--- src/rtl/mult_wb_sched_pkg.sv ---
// Shared types and constants for the multiply issue / write-back scheduler.
package mult_wb_sched_pkg;

  // Result FIFO depth; also the number of multiplies with rd!=0 allowed in flight.
  localparam int MULT_WB_BUF_DEPTH = 2;

  // Pipeline stages inside the multiplier manager; a grant in cycle t
  // produces a result at the manager output in cycle t+1+MULT_PPL_STAGE.
  localparam int MULT_PPL_STAGE = 2;

  typedef logic [4:0]  reg_addr_t;
  typedef logic [31:0] reg_data_t;

  // One pending register-file write: 5-bit address above 32-bit data.
  typedef struct packed {
    reg_addr_t addr;
    reg_data_t data;
  } wb_entry_t;

  // Which source owns the single register-file write port this cycle.
  typedef enum logic [1:0] {
    SRC_NONE,
    SRC_WB,
    SRC_FIFO,
    SRC_BYPASS
  } port_src_e;

  // x0 is never tracked, never buffered and never counted against credits.
  function automatic logic is_real_reg(reg_addr_t a);
    return a != 5'd0;
  endfunction

endpackage

--- src/rtl/mult_wb_sched_if.sv ---
// ID / multiplier / write-back / register-file signals of the scheduler.
interface mult_wb_sched_if;
  import mult_wb_sched_pkg::*;

  logic      id_valid_i;
  logic      id_mult_req_i;
  logic      id_rs1_used_i;
  logic      id_rs2_used_i;
  reg_addr_t id_rs1_addr_i;
  reg_addr_t id_rs2_addr_i;
  logic      id_wb_en_i;
  reg_addr_t id_rd_addr_i;
  logic      ex_hold_i;
  logic      stall_o;
  logic      mult_use_o;
  reg_addr_t mult_rd_addr_i;
  reg_data_t mult_rd_data_i;
  logic      wb_we_i;
  reg_addr_t wb_addr_i;
  reg_data_t wb_data_i;
  logic      rf_we_o;
  reg_addr_t rf_waddr_o;
  reg_data_t rf_wdata_o;
  logic [31:0] pend_flags_o;

  // Pipeline side: drives ID, manager and write-back, observes grants and the port.
  modport master (
    output id_valid_i, id_mult_req_i, id_rs1_used_i, id_rs2_used_i,
    output id_rs1_addr_i, id_rs2_addr_i, id_wb_en_i, id_rd_addr_i, ex_hold_i,
    output mult_rd_addr_i, mult_rd_data_i, wb_we_i, wb_addr_i, wb_data_i,
    input  stall_o, mult_use_o, rf_we_o, rf_waddr_o, rf_wdata_o, pend_flags_o
  );

  // Scheduler side.
  modport slave (
    input  id_valid_i, id_mult_req_i, id_rs1_used_i, id_rs2_used_i,
    input  id_rs1_addr_i, id_rs2_addr_i, id_wb_en_i, id_rd_addr_i, ex_hold_i,
    input  mult_rd_addr_i, mult_rd_data_i, wb_we_i, wb_addr_i, wb_data_i,
    output stall_o, mult_use_o, rf_we_o, rf_waddr_o, rf_wdata_o, pend_flags_o
  );

endinterface

--- src/rtl/mult_wb_fifo.sv ---
// Small synchronous FIFO holding multiplier results that lost the write port.
// Pointers carry an index plus a wrap bit so full and empty are distinguishable.
module mult_wb_fifo
  import mult_wb_sched_pkg::*;
#(
  parameter int DEPTH = MULT_WB_BUF_DEPTH
) (
  input  logic      clk,
  input  logic      rst,
  input  logic      push_i,
  input  wb_entry_t push_data_i,
  input  logic      pop_i,
  output wb_entry_t head_o,
  output logic      full_o,
  output logic      empty_o
);

  localparam int IDX_W = (DEPTH > 1) ? $clog2(DEPTH) : 1;
  localparam logic [IDX_W-1:0] LAST_IDX = IDX_W'(DEPTH - 1);

  wb_entry_t        mem_q [DEPTH];
  wb_entry_t        mem_d [DEPTH];
  logic [IDX_W-1:0] wr_idx_q, wr_idx_d;
  logic [IDX_W-1:0] rd_idx_q, rd_idx_d;
  logic             wr_wrap_q, wr_wrap_d;
  logic             rd_wrap_q, rd_wrap_d;

  // Status flags and head entry straight from the registered pointers.
  always_comb begin
    empty_o = (wr_idx_q == rd_idx_q) && (wr_wrap_q == rd_wrap_q);
    full_o  = (wr_idx_q == rd_idx_q) && (wr_wrap_q != rd_wrap_q);
    head_o  = mem_q[rd_idx_q];
  end

  // Next storage and pointers; push and pop are independent, so both may happen at once.
  always_comb begin
    mem_d     = mem_q;
    wr_idx_d  = wr_idx_q;
    wr_wrap_d = wr_wrap_q;
    rd_idx_d  = rd_idx_q;
    rd_wrap_d = rd_wrap_q;
    if (push_i) begin
      mem_d[wr_idx_q] = push_data_i;
      if (wr_idx_q == LAST_IDX) begin
        wr_idx_d  = '0;
        wr_wrap_d = ~wr_wrap_q;
      end else begin
        wr_idx_d = wr_idx_q + IDX_W'(1);
      end
    end
    if (pop_i) begin
      if (rd_idx_q == LAST_IDX) begin
        rd_idx_d  = '0;
        rd_wrap_d = ~rd_wrap_q;
      end else begin
        rd_idx_d = rd_idx_q + IDX_W'(1);
      end
    end
  end

  // Register storage and pointers; reset empties the queue.
  always_ff @(posedge clk) begin
    if (rst) begin
      for (int i = 0; i < DEPTH; i++) mem_q[i] <= '0;
      wr_idx_q  <= '0;
      wr_wrap_q <= 1'b0;
      rd_idx_q  <= '0;
      rd_wrap_q <= 1'b0;
    end else begin
      mem_q     <= mem_d;
      wr_idx_q  <= wr_idx_d;
      wr_wrap_q <= wr_wrap_d;
      rd_idx_q  <= rd_idx_d;
      rd_wrap_q <= rd_wrap_d;
    end
  end

  // The issue credits upstream make a push into a full queue (without a pop) impossible.
  assert property (@(posedge clk) disable iff (rst) !(push_i && full_o && !pop_i));

endmodule

--- src/rtl/mult_wb_sched.sv ---
// Multiply issue and write-back scheduler: scoreboard of outstanding multiply
// destinations, issue credits bounding results in flight, RAW/WAW/credit stall,
// and arbitration of the single register-file write port.
module mult_wb_sched
  import mult_wb_sched_pkg::*;
#(
  parameter int BUF_DEPTH = MULT_WB_BUF_DEPTH
) (
  input logic           clk,
  input logic           rst,
  mult_wb_sched_if.slave bus
);

  localparam int CNT_W = $clog2(BUF_DEPTH + 1);
  localparam logic [CNT_W-1:0] CNT_MAX = CNT_W'(BUF_DEPTH);

  logic [31:0]      pend_q, pend_d;
  logic [CNT_W-1:0] outst_q, outst_d;

  logic       fifo_push, fifo_pop, fifo_full, fifo_empty;
  wb_entry_t  fifo_head, arrival;
  logic       arr_valid;
  logic       hazard, credit_stall, stall, grant, grant_rd;
  logic       mult_commit;
  reg_addr_t  commit_addr;
  port_src_e  port_src;

  assign arrival   = {bus.mult_rd_addr_i, bus.mult_rd_data_i};
  assign arr_valid = is_real_reg(bus.mult_rd_addr_i);

  mult_wb_fifo #(
    .DEPTH(BUF_DEPTH)
  ) u_fifo (
    .clk        (clk),
    .rst        (rst),
    .push_i     (fifo_push),
    .push_data_i(arrival),
    .pop_i      (fifo_pop),
    .head_o     (fifo_head),
    .full_o     (fifo_full),
    .empty_o    (fifo_empty)
  );

  // Hazard and credit stalls, and the resulting multiply grant at ID.
  always_comb begin
    hazard = bus.id_valid_i &
             ((bus.id_rs1_used_i & pend_q[bus.id_rs1_addr_i]) |
              (bus.id_rs2_used_i & pend_q[bus.id_rs2_addr_i]) |
              (bus.id_wb_en_i    & pend_q[bus.id_rd_addr_i]));
    credit_stall = bus.id_valid_i & bus.id_mult_req_i &
                   is_real_reg(bus.id_rd_addr_i) & (outst_q == CNT_MAX);
    stall    = hazard | credit_stall;
    grant    = bus.id_valid_i & bus.id_mult_req_i & ~stall & ~bus.ex_hold_i;
    grant_rd = grant & is_real_reg(bus.id_rd_addr_i);
  end

  // Write-port owner: main write-back first, then the oldest buffered result, then a bypass.
  always_comb begin
    port_src = SRC_NONE;
    if (bus.wb_we_i) begin
      port_src = SRC_WB;
    end else if (!fifo_empty) begin
      port_src = SRC_FIFO;
    end else if (arr_valid) begin
      port_src = SRC_BYPASS;
    end
    fifo_pop    = (port_src == SRC_FIFO);
    fifo_push   = arr_valid & (~fifo_empty | bus.wb_we_i);
    mult_commit = (port_src == SRC_FIFO) | (port_src == SRC_BYPASS);
    commit_addr = fifo_pop ? fifo_head.addr : arrival.addr;
  end

  // Register-file port mux and status outputs.
  always_comb begin
    bus.rf_we_o    = 1'b0;
    bus.rf_waddr_o = '0;
    bus.rf_wdata_o = '0;
    case (port_src)
      SRC_WB: begin
        bus.rf_we_o    = 1'b1;
        bus.rf_waddr_o = bus.wb_addr_i;
        bus.rf_wdata_o = bus.wb_data_i;
      end
      SRC_FIFO: begin
        bus.rf_we_o    = 1'b1;
        bus.rf_waddr_o = fifo_head.addr;
        bus.rf_wdata_o = fifo_head.data;
      end
      SRC_BYPASS: begin
        bus.rf_we_o    = 1'b1;
        bus.rf_waddr_o = arrival.addr;
        bus.rf_wdata_o = arrival.data;
      end
      default: begin
        bus.rf_we_o = 1'b0;
      end
    endcase
    bus.stall_o      = stall;
    bus.mult_use_o   = grant;
    bus.pend_flags_o = pend_q;
  end

  // Scoreboard and credit update; grant and commit never share an rd thanks to the WAW stall.
  always_comb begin
    pend_d = pend_q;
    if (mult_commit) pend_d[commit_addr] = 1'b0;
    if (grant_rd) pend_d[bus.id_rd_addr_i] = 1'b1;
    pend_d[0] = 1'b0;
    outst_d = outst_q;
    case ({grant_rd, mult_commit})
      2'b10:   outst_d = outst_q + CNT_W'(1);
      2'b01:   outst_d = outst_q - CNT_W'(1);
      default: outst_d = outst_q;
    endcase
  end

  // Scoreboard and credit registers; reset forgets every outstanding multiply.
  always_ff @(posedge clk) begin
    if (rst) begin
      pend_q  <= '0;
      outst_q <= '0;
    end else begin
      pend_q  <= pend_d;
      outst_q <= outst_d;
    end
  end

endmodule

--- src/flat_wrapper.sv ---
// flat-port wrapper written by rule: the top's interface ports become plain ports
module mult_wb_sched_flat import mult_wb_sched_pkg::*;
#(
  parameter int BUF_DEPTH = MULT_WB_BUF_DEPTH
)
  (clk, rst, bus_id_valid_i, bus_id_mult_req_i, bus_id_rs1_used_i, bus_id_rs2_used_i, bus_id_rs1_addr_i, bus_id_rs2_addr_i, bus_id_wb_en_i, bus_id_rd_addr_i, bus_ex_hold_i, bus_mult_rd_addr_i, bus_mult_rd_data_i, bus_wb_we_i, bus_wb_addr_i, bus_wb_data_i, bus_stall_o, bus_mult_use_o, bus_rf_we_o, bus_rf_waddr_o, bus_rf_wdata_o, bus_pend_flags_o);
  mult_wb_sched_if bus_i ();
  input logic clk;
  input logic rst;
  input wire logic [$bits(bus_i.id_valid_i)-1:0] bus_id_valid_i;
  input wire logic [$bits(bus_i.id_mult_req_i)-1:0] bus_id_mult_req_i;
  input wire logic [$bits(bus_i.id_rs1_used_i)-1:0] bus_id_rs1_used_i;
  input wire logic [$bits(bus_i.id_rs2_used_i)-1:0] bus_id_rs2_used_i;
  input wire logic [$bits(bus_i.id_rs1_addr_i)-1:0] bus_id_rs1_addr_i;
  input wire logic [$bits(bus_i.id_rs2_addr_i)-1:0] bus_id_rs2_addr_i;
  input wire logic [$bits(bus_i.id_wb_en_i)-1:0] bus_id_wb_en_i;
  input wire logic [$bits(bus_i.id_rd_addr_i)-1:0] bus_id_rd_addr_i;
  input wire logic [$bits(bus_i.ex_hold_i)-1:0] bus_ex_hold_i;
  input wire logic [$bits(bus_i.mult_rd_addr_i)-1:0] bus_mult_rd_addr_i;
  input wire logic [$bits(bus_i.mult_rd_data_i)-1:0] bus_mult_rd_data_i;
  input wire logic [$bits(bus_i.wb_we_i)-1:0] bus_wb_we_i;
  input wire logic [$bits(bus_i.wb_addr_i)-1:0] bus_wb_addr_i;
  input wire logic [$bits(bus_i.wb_data_i)-1:0] bus_wb_data_i;
  output wire logic [$bits(bus_i.stall_o)-1:0] bus_stall_o;
  output wire logic [$bits(bus_i.mult_use_o)-1:0] bus_mult_use_o;
  output wire logic [$bits(bus_i.rf_we_o)-1:0] bus_rf_we_o;
  output wire logic [$bits(bus_i.rf_waddr_o)-1:0] bus_rf_waddr_o;
  output wire logic [$bits(bus_i.rf_wdata_o)-1:0] bus_rf_wdata_o;
  output wire logic [$bits(bus_i.pend_flags_o)-1:0] bus_pend_flags_o;
  assign bus_i.id_valid_i = bus_id_valid_i;
  assign bus_i.id_mult_req_i = bus_id_mult_req_i;
  assign bus_i.id_rs1_used_i = bus_id_rs1_used_i;
  assign bus_i.id_rs2_used_i = bus_id_rs2_used_i;
  assign bus_i.id_rs1_addr_i = bus_id_rs1_addr_i;
  assign bus_i.id_rs2_addr_i = bus_id_rs2_addr_i;
  assign bus_i.id_wb_en_i = bus_id_wb_en_i;
  assign bus_i.id_rd_addr_i = bus_id_rd_addr_i;
  assign bus_i.ex_hold_i = bus_ex_hold_i;
  assign bus_i.mult_rd_addr_i = bus_mult_rd_addr_i;
  assign bus_i.mult_rd_data_i = bus_mult_rd_data_i;
  assign bus_i.wb_we_i = bus_wb_we_i;
  assign bus_i.wb_addr_i = bus_wb_addr_i;
  assign bus_i.wb_data_i = bus_wb_data_i;
  assign bus_stall_o = bus_i.stall_o;
  assign bus_mult_use_o = bus_i.mult_use_o;
  assign bus_rf_we_o = bus_i.rf_we_o;
  assign bus_rf_waddr_o = bus_i.rf_waddr_o;
  assign bus_rf_wdata_o = bus_i.rf_wdata_o;
  assign bus_pend_flags_o = bus_i.pend_flags_o;
  mult_wb_sched #(.BUF_DEPTH(BUF_DEPTH)) u_core (.clk(clk), .rst(rst), .bus(bus_i));
endmodule
--- config.mk ---
export PLATFORM = ihp-sg13g2
export DESIGN_NAME = mult_wb_sched_flat
export DESIGN_NICKNAME = d
export VERILOG_FILES = /design/src/rtl/mult_wb_sched_pkg.sv /design/src/rtl/mult_wb_sched_if.sv /design/src/rtl/mult_wb_fifo.sv /design/src/rtl/mult_wb_sched.sv /design/src/flat_wrapper.sv
export SDC_FILE = /design/constraint.sdc
export NUM_CORES = 1
export LEC_CHECK = 0
export BUFFER_PORTS_ARGS = -buffer_cell sg13g2_buf_2
export CORE_MARGIN = 25
export CORE_UTILIZATION = 45
export DETAILED_ROUTE_END_ITERATION = 6
export GPL_ROUTABILITY_DRIVEN = 0
export PLACE_DENSITY = 0.68
export SLEW_MARGIN = 20
export SYNTH_ARGS = -nofsm -noshare
export SYNTH_HDL_FRONTEND = slang
export SYNTH_SLANG_ARGS = --single-unit
export TNS_END_PERCENT = 10
--- constraint.sdc ---
create_clock -name clk -period 2.3 [get_ports clk]
set_input_delay 0.46 -clock clk [delete_from_list [all_inputs] [get_ports clk]]
set_output_delay 0.46 -clock clk [all_outputs]
set_load 0.1 [all_outputs]
==> impl_results.md <==
- Yosys warns: 1
- PD cells: between 400 and 500 nW/um^2
- Die area: 47600 um^2
- Most common cell after layout, fill and taps aside: nand2_1
- Placed cells: roughly 1100
- Setup Skew: 13.3 ps
- Worst Setup End Kind: output port
- Die Ht: 218 um
- Total Wirelength: just over 30 mm
- CTS root buf: buf_8
- First-pass GRT wire length: roughly 46 mm
- Tmin final: roughly 2200 ps
- # fillers: approximately 1500
- Commonest non-fill, non-tap cells in the layout: nand2_1 (173), buf_2 (141), tiehi (111)
- Fin crit share: 0.956
- Clock Tree Buf Depth: 2
- Vias per std cell: around 6
- DRC: 0
- Number of hold buffers added after cts: 0
- Max-slew violation count: 0
- Top Ports: 170
- Sequential element share of the synthesized area: 0.428
- Failing checks: fanout limit
- Initial antenna violation count: 0
- Lkg Pwr: 0.802 uW
- Cell family with most CP delay: compound AO/OA/AOI/OAI gates
- Clock sink count: roughly 110
- NetSw: roughly 2700 uW
- DP Wirelength: 24.6 mm
- Critical Path Source Type: input port
- Setup CP Type: input port to output port
- Worst-Skew Late Latency: between 300 and 400 ps
- CTS tree: done
- Detail Route Antenna Nets: 0
- # port buffers: roughly 170
- Sequential Power Share: 0.385
- Remaining Overflow, GRT: 0
- Unique masters post-synth: 32
- Cells after Synth: roughly 800
- Fin. Hold Viols: 0
- Fmax: 0.455 GHz
- Outcome: finished with violations
- Antenna cells: 0
- Area Overhead vs Synth: 33.4%
- Worst hold slack: about 290 ps
- Avg Cell Area, Syn: 15.8 um^2
- Syn Std Cell Area: between 10000 and 15000 um^2
- Internal: ~5600 uW
- Post-route setup TNS: 0 ps
- Core area: approximately 28000 um^2
- Final Power: about 8400 uW
- Max-fanout violation count: 1
- Row count: 44
- Final setup violation count: 0
- Max stage delay on crit path: 200 ps
- CP Cell Sequence: buf_2, mux2_1, a221oi_1, or3_2, nand3_1, a22oi_1, nand2_1, a21oi_1, nor2b_1, buf_16
- Worst Path Buf+Inv: 2
- Nets@finish: 1216
- Post-layout util: 0.609
- First-pass DRT Iterations: 4
- Synth Register Bits: approximately 110
- Hold Path Class: register to register
- Logic pwr share: 0.426
- Clock-pin slew on the worst setup and hold paths: ~30 ps
- Switching Fraction: 0.329
- Register area: 5440 um^2
- Final non-filler cell total: 1117
- RSZ-0062 raised after global routing: no
- Vias in the first global route: about 6600
- Worst EP arrival: approximately 1700 ps
- Crit path max-delay cell type: mux2_1
- H-tree lvl count: 4
- Maximum vdd drop: about 0.011 V
- CTS Buf Count: 17
- N_taps: 0
- Worst Path Required: ~1800 ps
- Worst-path fanout max: 8
- Initial Utilization: 0.456
- Multi-input gate area: 6320 um^2
- GR Util All Layers: 0.0845
- DR WL/cell: between 20 and 30 um
- Worst slew pin tran: 307 ps
- Largest net degree at the start of global routing: 17
- Max_cap viols: 0
- Die width: between 200 and 250 um
- Ys flop type: dfrbpq_1
- Clk pwr share: 0.189
- Share of layout cells above drive strength 1: 0.179
- Starting DRT DRC Count: 289
- Rel. slew slack: 0.878
- Vias: 6527
[power groups by stage]
stage	clock network (uW)	registers [uW]	logic (uW)
detailed placement	0	3240	3510
global placement	0	3230	3480
floorplan	0	3200	2170
global route	1670	3240	3830
CTS	1610	3220	3530
finish	1580	3220	3570
[flip-flops by register name, indices dropped and copies added (netlist names)]
| register | cells |
|---|---|
| u_core.u_fifo.mem_q | 74 |
| u_core.bus.pend_flags_o | 31 |
| u_core.outst_q | 2 |
| u_core.u_fifo.rd_idx_q | 1 |
| u_core.u_fifo.rd_wrap_q | 1 |
| u_core.u_fifo.wr_idx_q | 1 |
| u_core.u_fifo.wr_wrap_q | 1 |
[cell families (layout without fill, tap and decap cells)]
family,count (synthesis),count (layout),synth area share
simple gates,277,277,0.174
compound gates,223,223,0.175
buf+inv,114,314,0.0745
flops,111,111,0.428
mux,74,74,0.140
xor+xnor,6,6,0.00685
other cells,2,112,0.00114
[per-stage QoR]
stage / instance area [um^2] / setup slack (ps)
2_1_floorplan: 13500 / 29.5
3_3_place_gp: 16100 / 17.9
3_5_place_dp: 16100 / 21.4
4_1_cts: 16900 / 4.19
5_1_grt: 17000 / 3.25
6_report: 17000 / 102
[final timing paths]
kind	from	end	slack, ps	depth (start not counted)
max	bus_id_rs2_addr_i[0]	bus_stall_o	100	10
min	u_core.u_fifo.mem_q[3]	u_core.u_fifo.mem_q[3]	290	2
max reg2reg	u_core.u_fifo.wr_idx_q	u_core.u_fifo.mem_q[4]	500	11
min reg2reg	u_core.u_fifo.mem_q[3]	u_core.u_fifo.mem_q[3]	290	2
[synthesized netlist by cell type (3+ instances only)]
cell type  count  area share
nor2_1        17      0.0097
buf_2         12      0.0086
buf_8          4      0.0074
a221oi_1      36       0.041
nand3b_1       7      0.0070
xnor2_1        5      0.0057
nand2_1      173       0.099
buf_4          9       0.010
and2_1         5      0.0036
a21oi_1      110       0.079
nand3_1        7      0.0050
nor4_1         3      0.0026
mux4_1        22       0.066
nor3_1         4      0.0029
nand2b_1       9      0.0064
dfrbpq_1     111        0.43
o21ai_1       74       0.053
mux2_1        51       0.073
inv_1         39       0.017
a22oi_1        3      0.0026
nor2b_1       45       0.032
buf_1         49       0.028
[metal layers]
metal   global-route usage  wire [um]
Metal4            0.000736        986
Metal5                   0         20
Metal2               0.208      15900
Metal3               0.137      13900
[worst reg2reg max path: stages (launching register included)]
cell and delay (ps):
dfrbpq_1 240, xnor2_1 130, nand2_1 120, buf_2 140
buf_2 150, nor2_1 140, nor2_1 100, nand2_1 160
buf_2 180, buf_2 160, nand2_1 70, a21oi_1 80
[layout make-up]
type / count / share of cell area
flip-flops and latches: 111 / 0.321
repair buffers: 257 / 0.202
multi-input cells: 580 / 0.372
inverters: 39 / 0.0125
clock inverters: 1 / 0.000321
clock buffers: 17 / 0.0442
tie cells: 112 / 0.0479
[timing repair]
action,CTS,global route
setup endpoints to repair,34,23
gates resized for setup,2,9
setup buffers,0,1
pin swaps,0,2
Power figures use the tool's default switching activity.
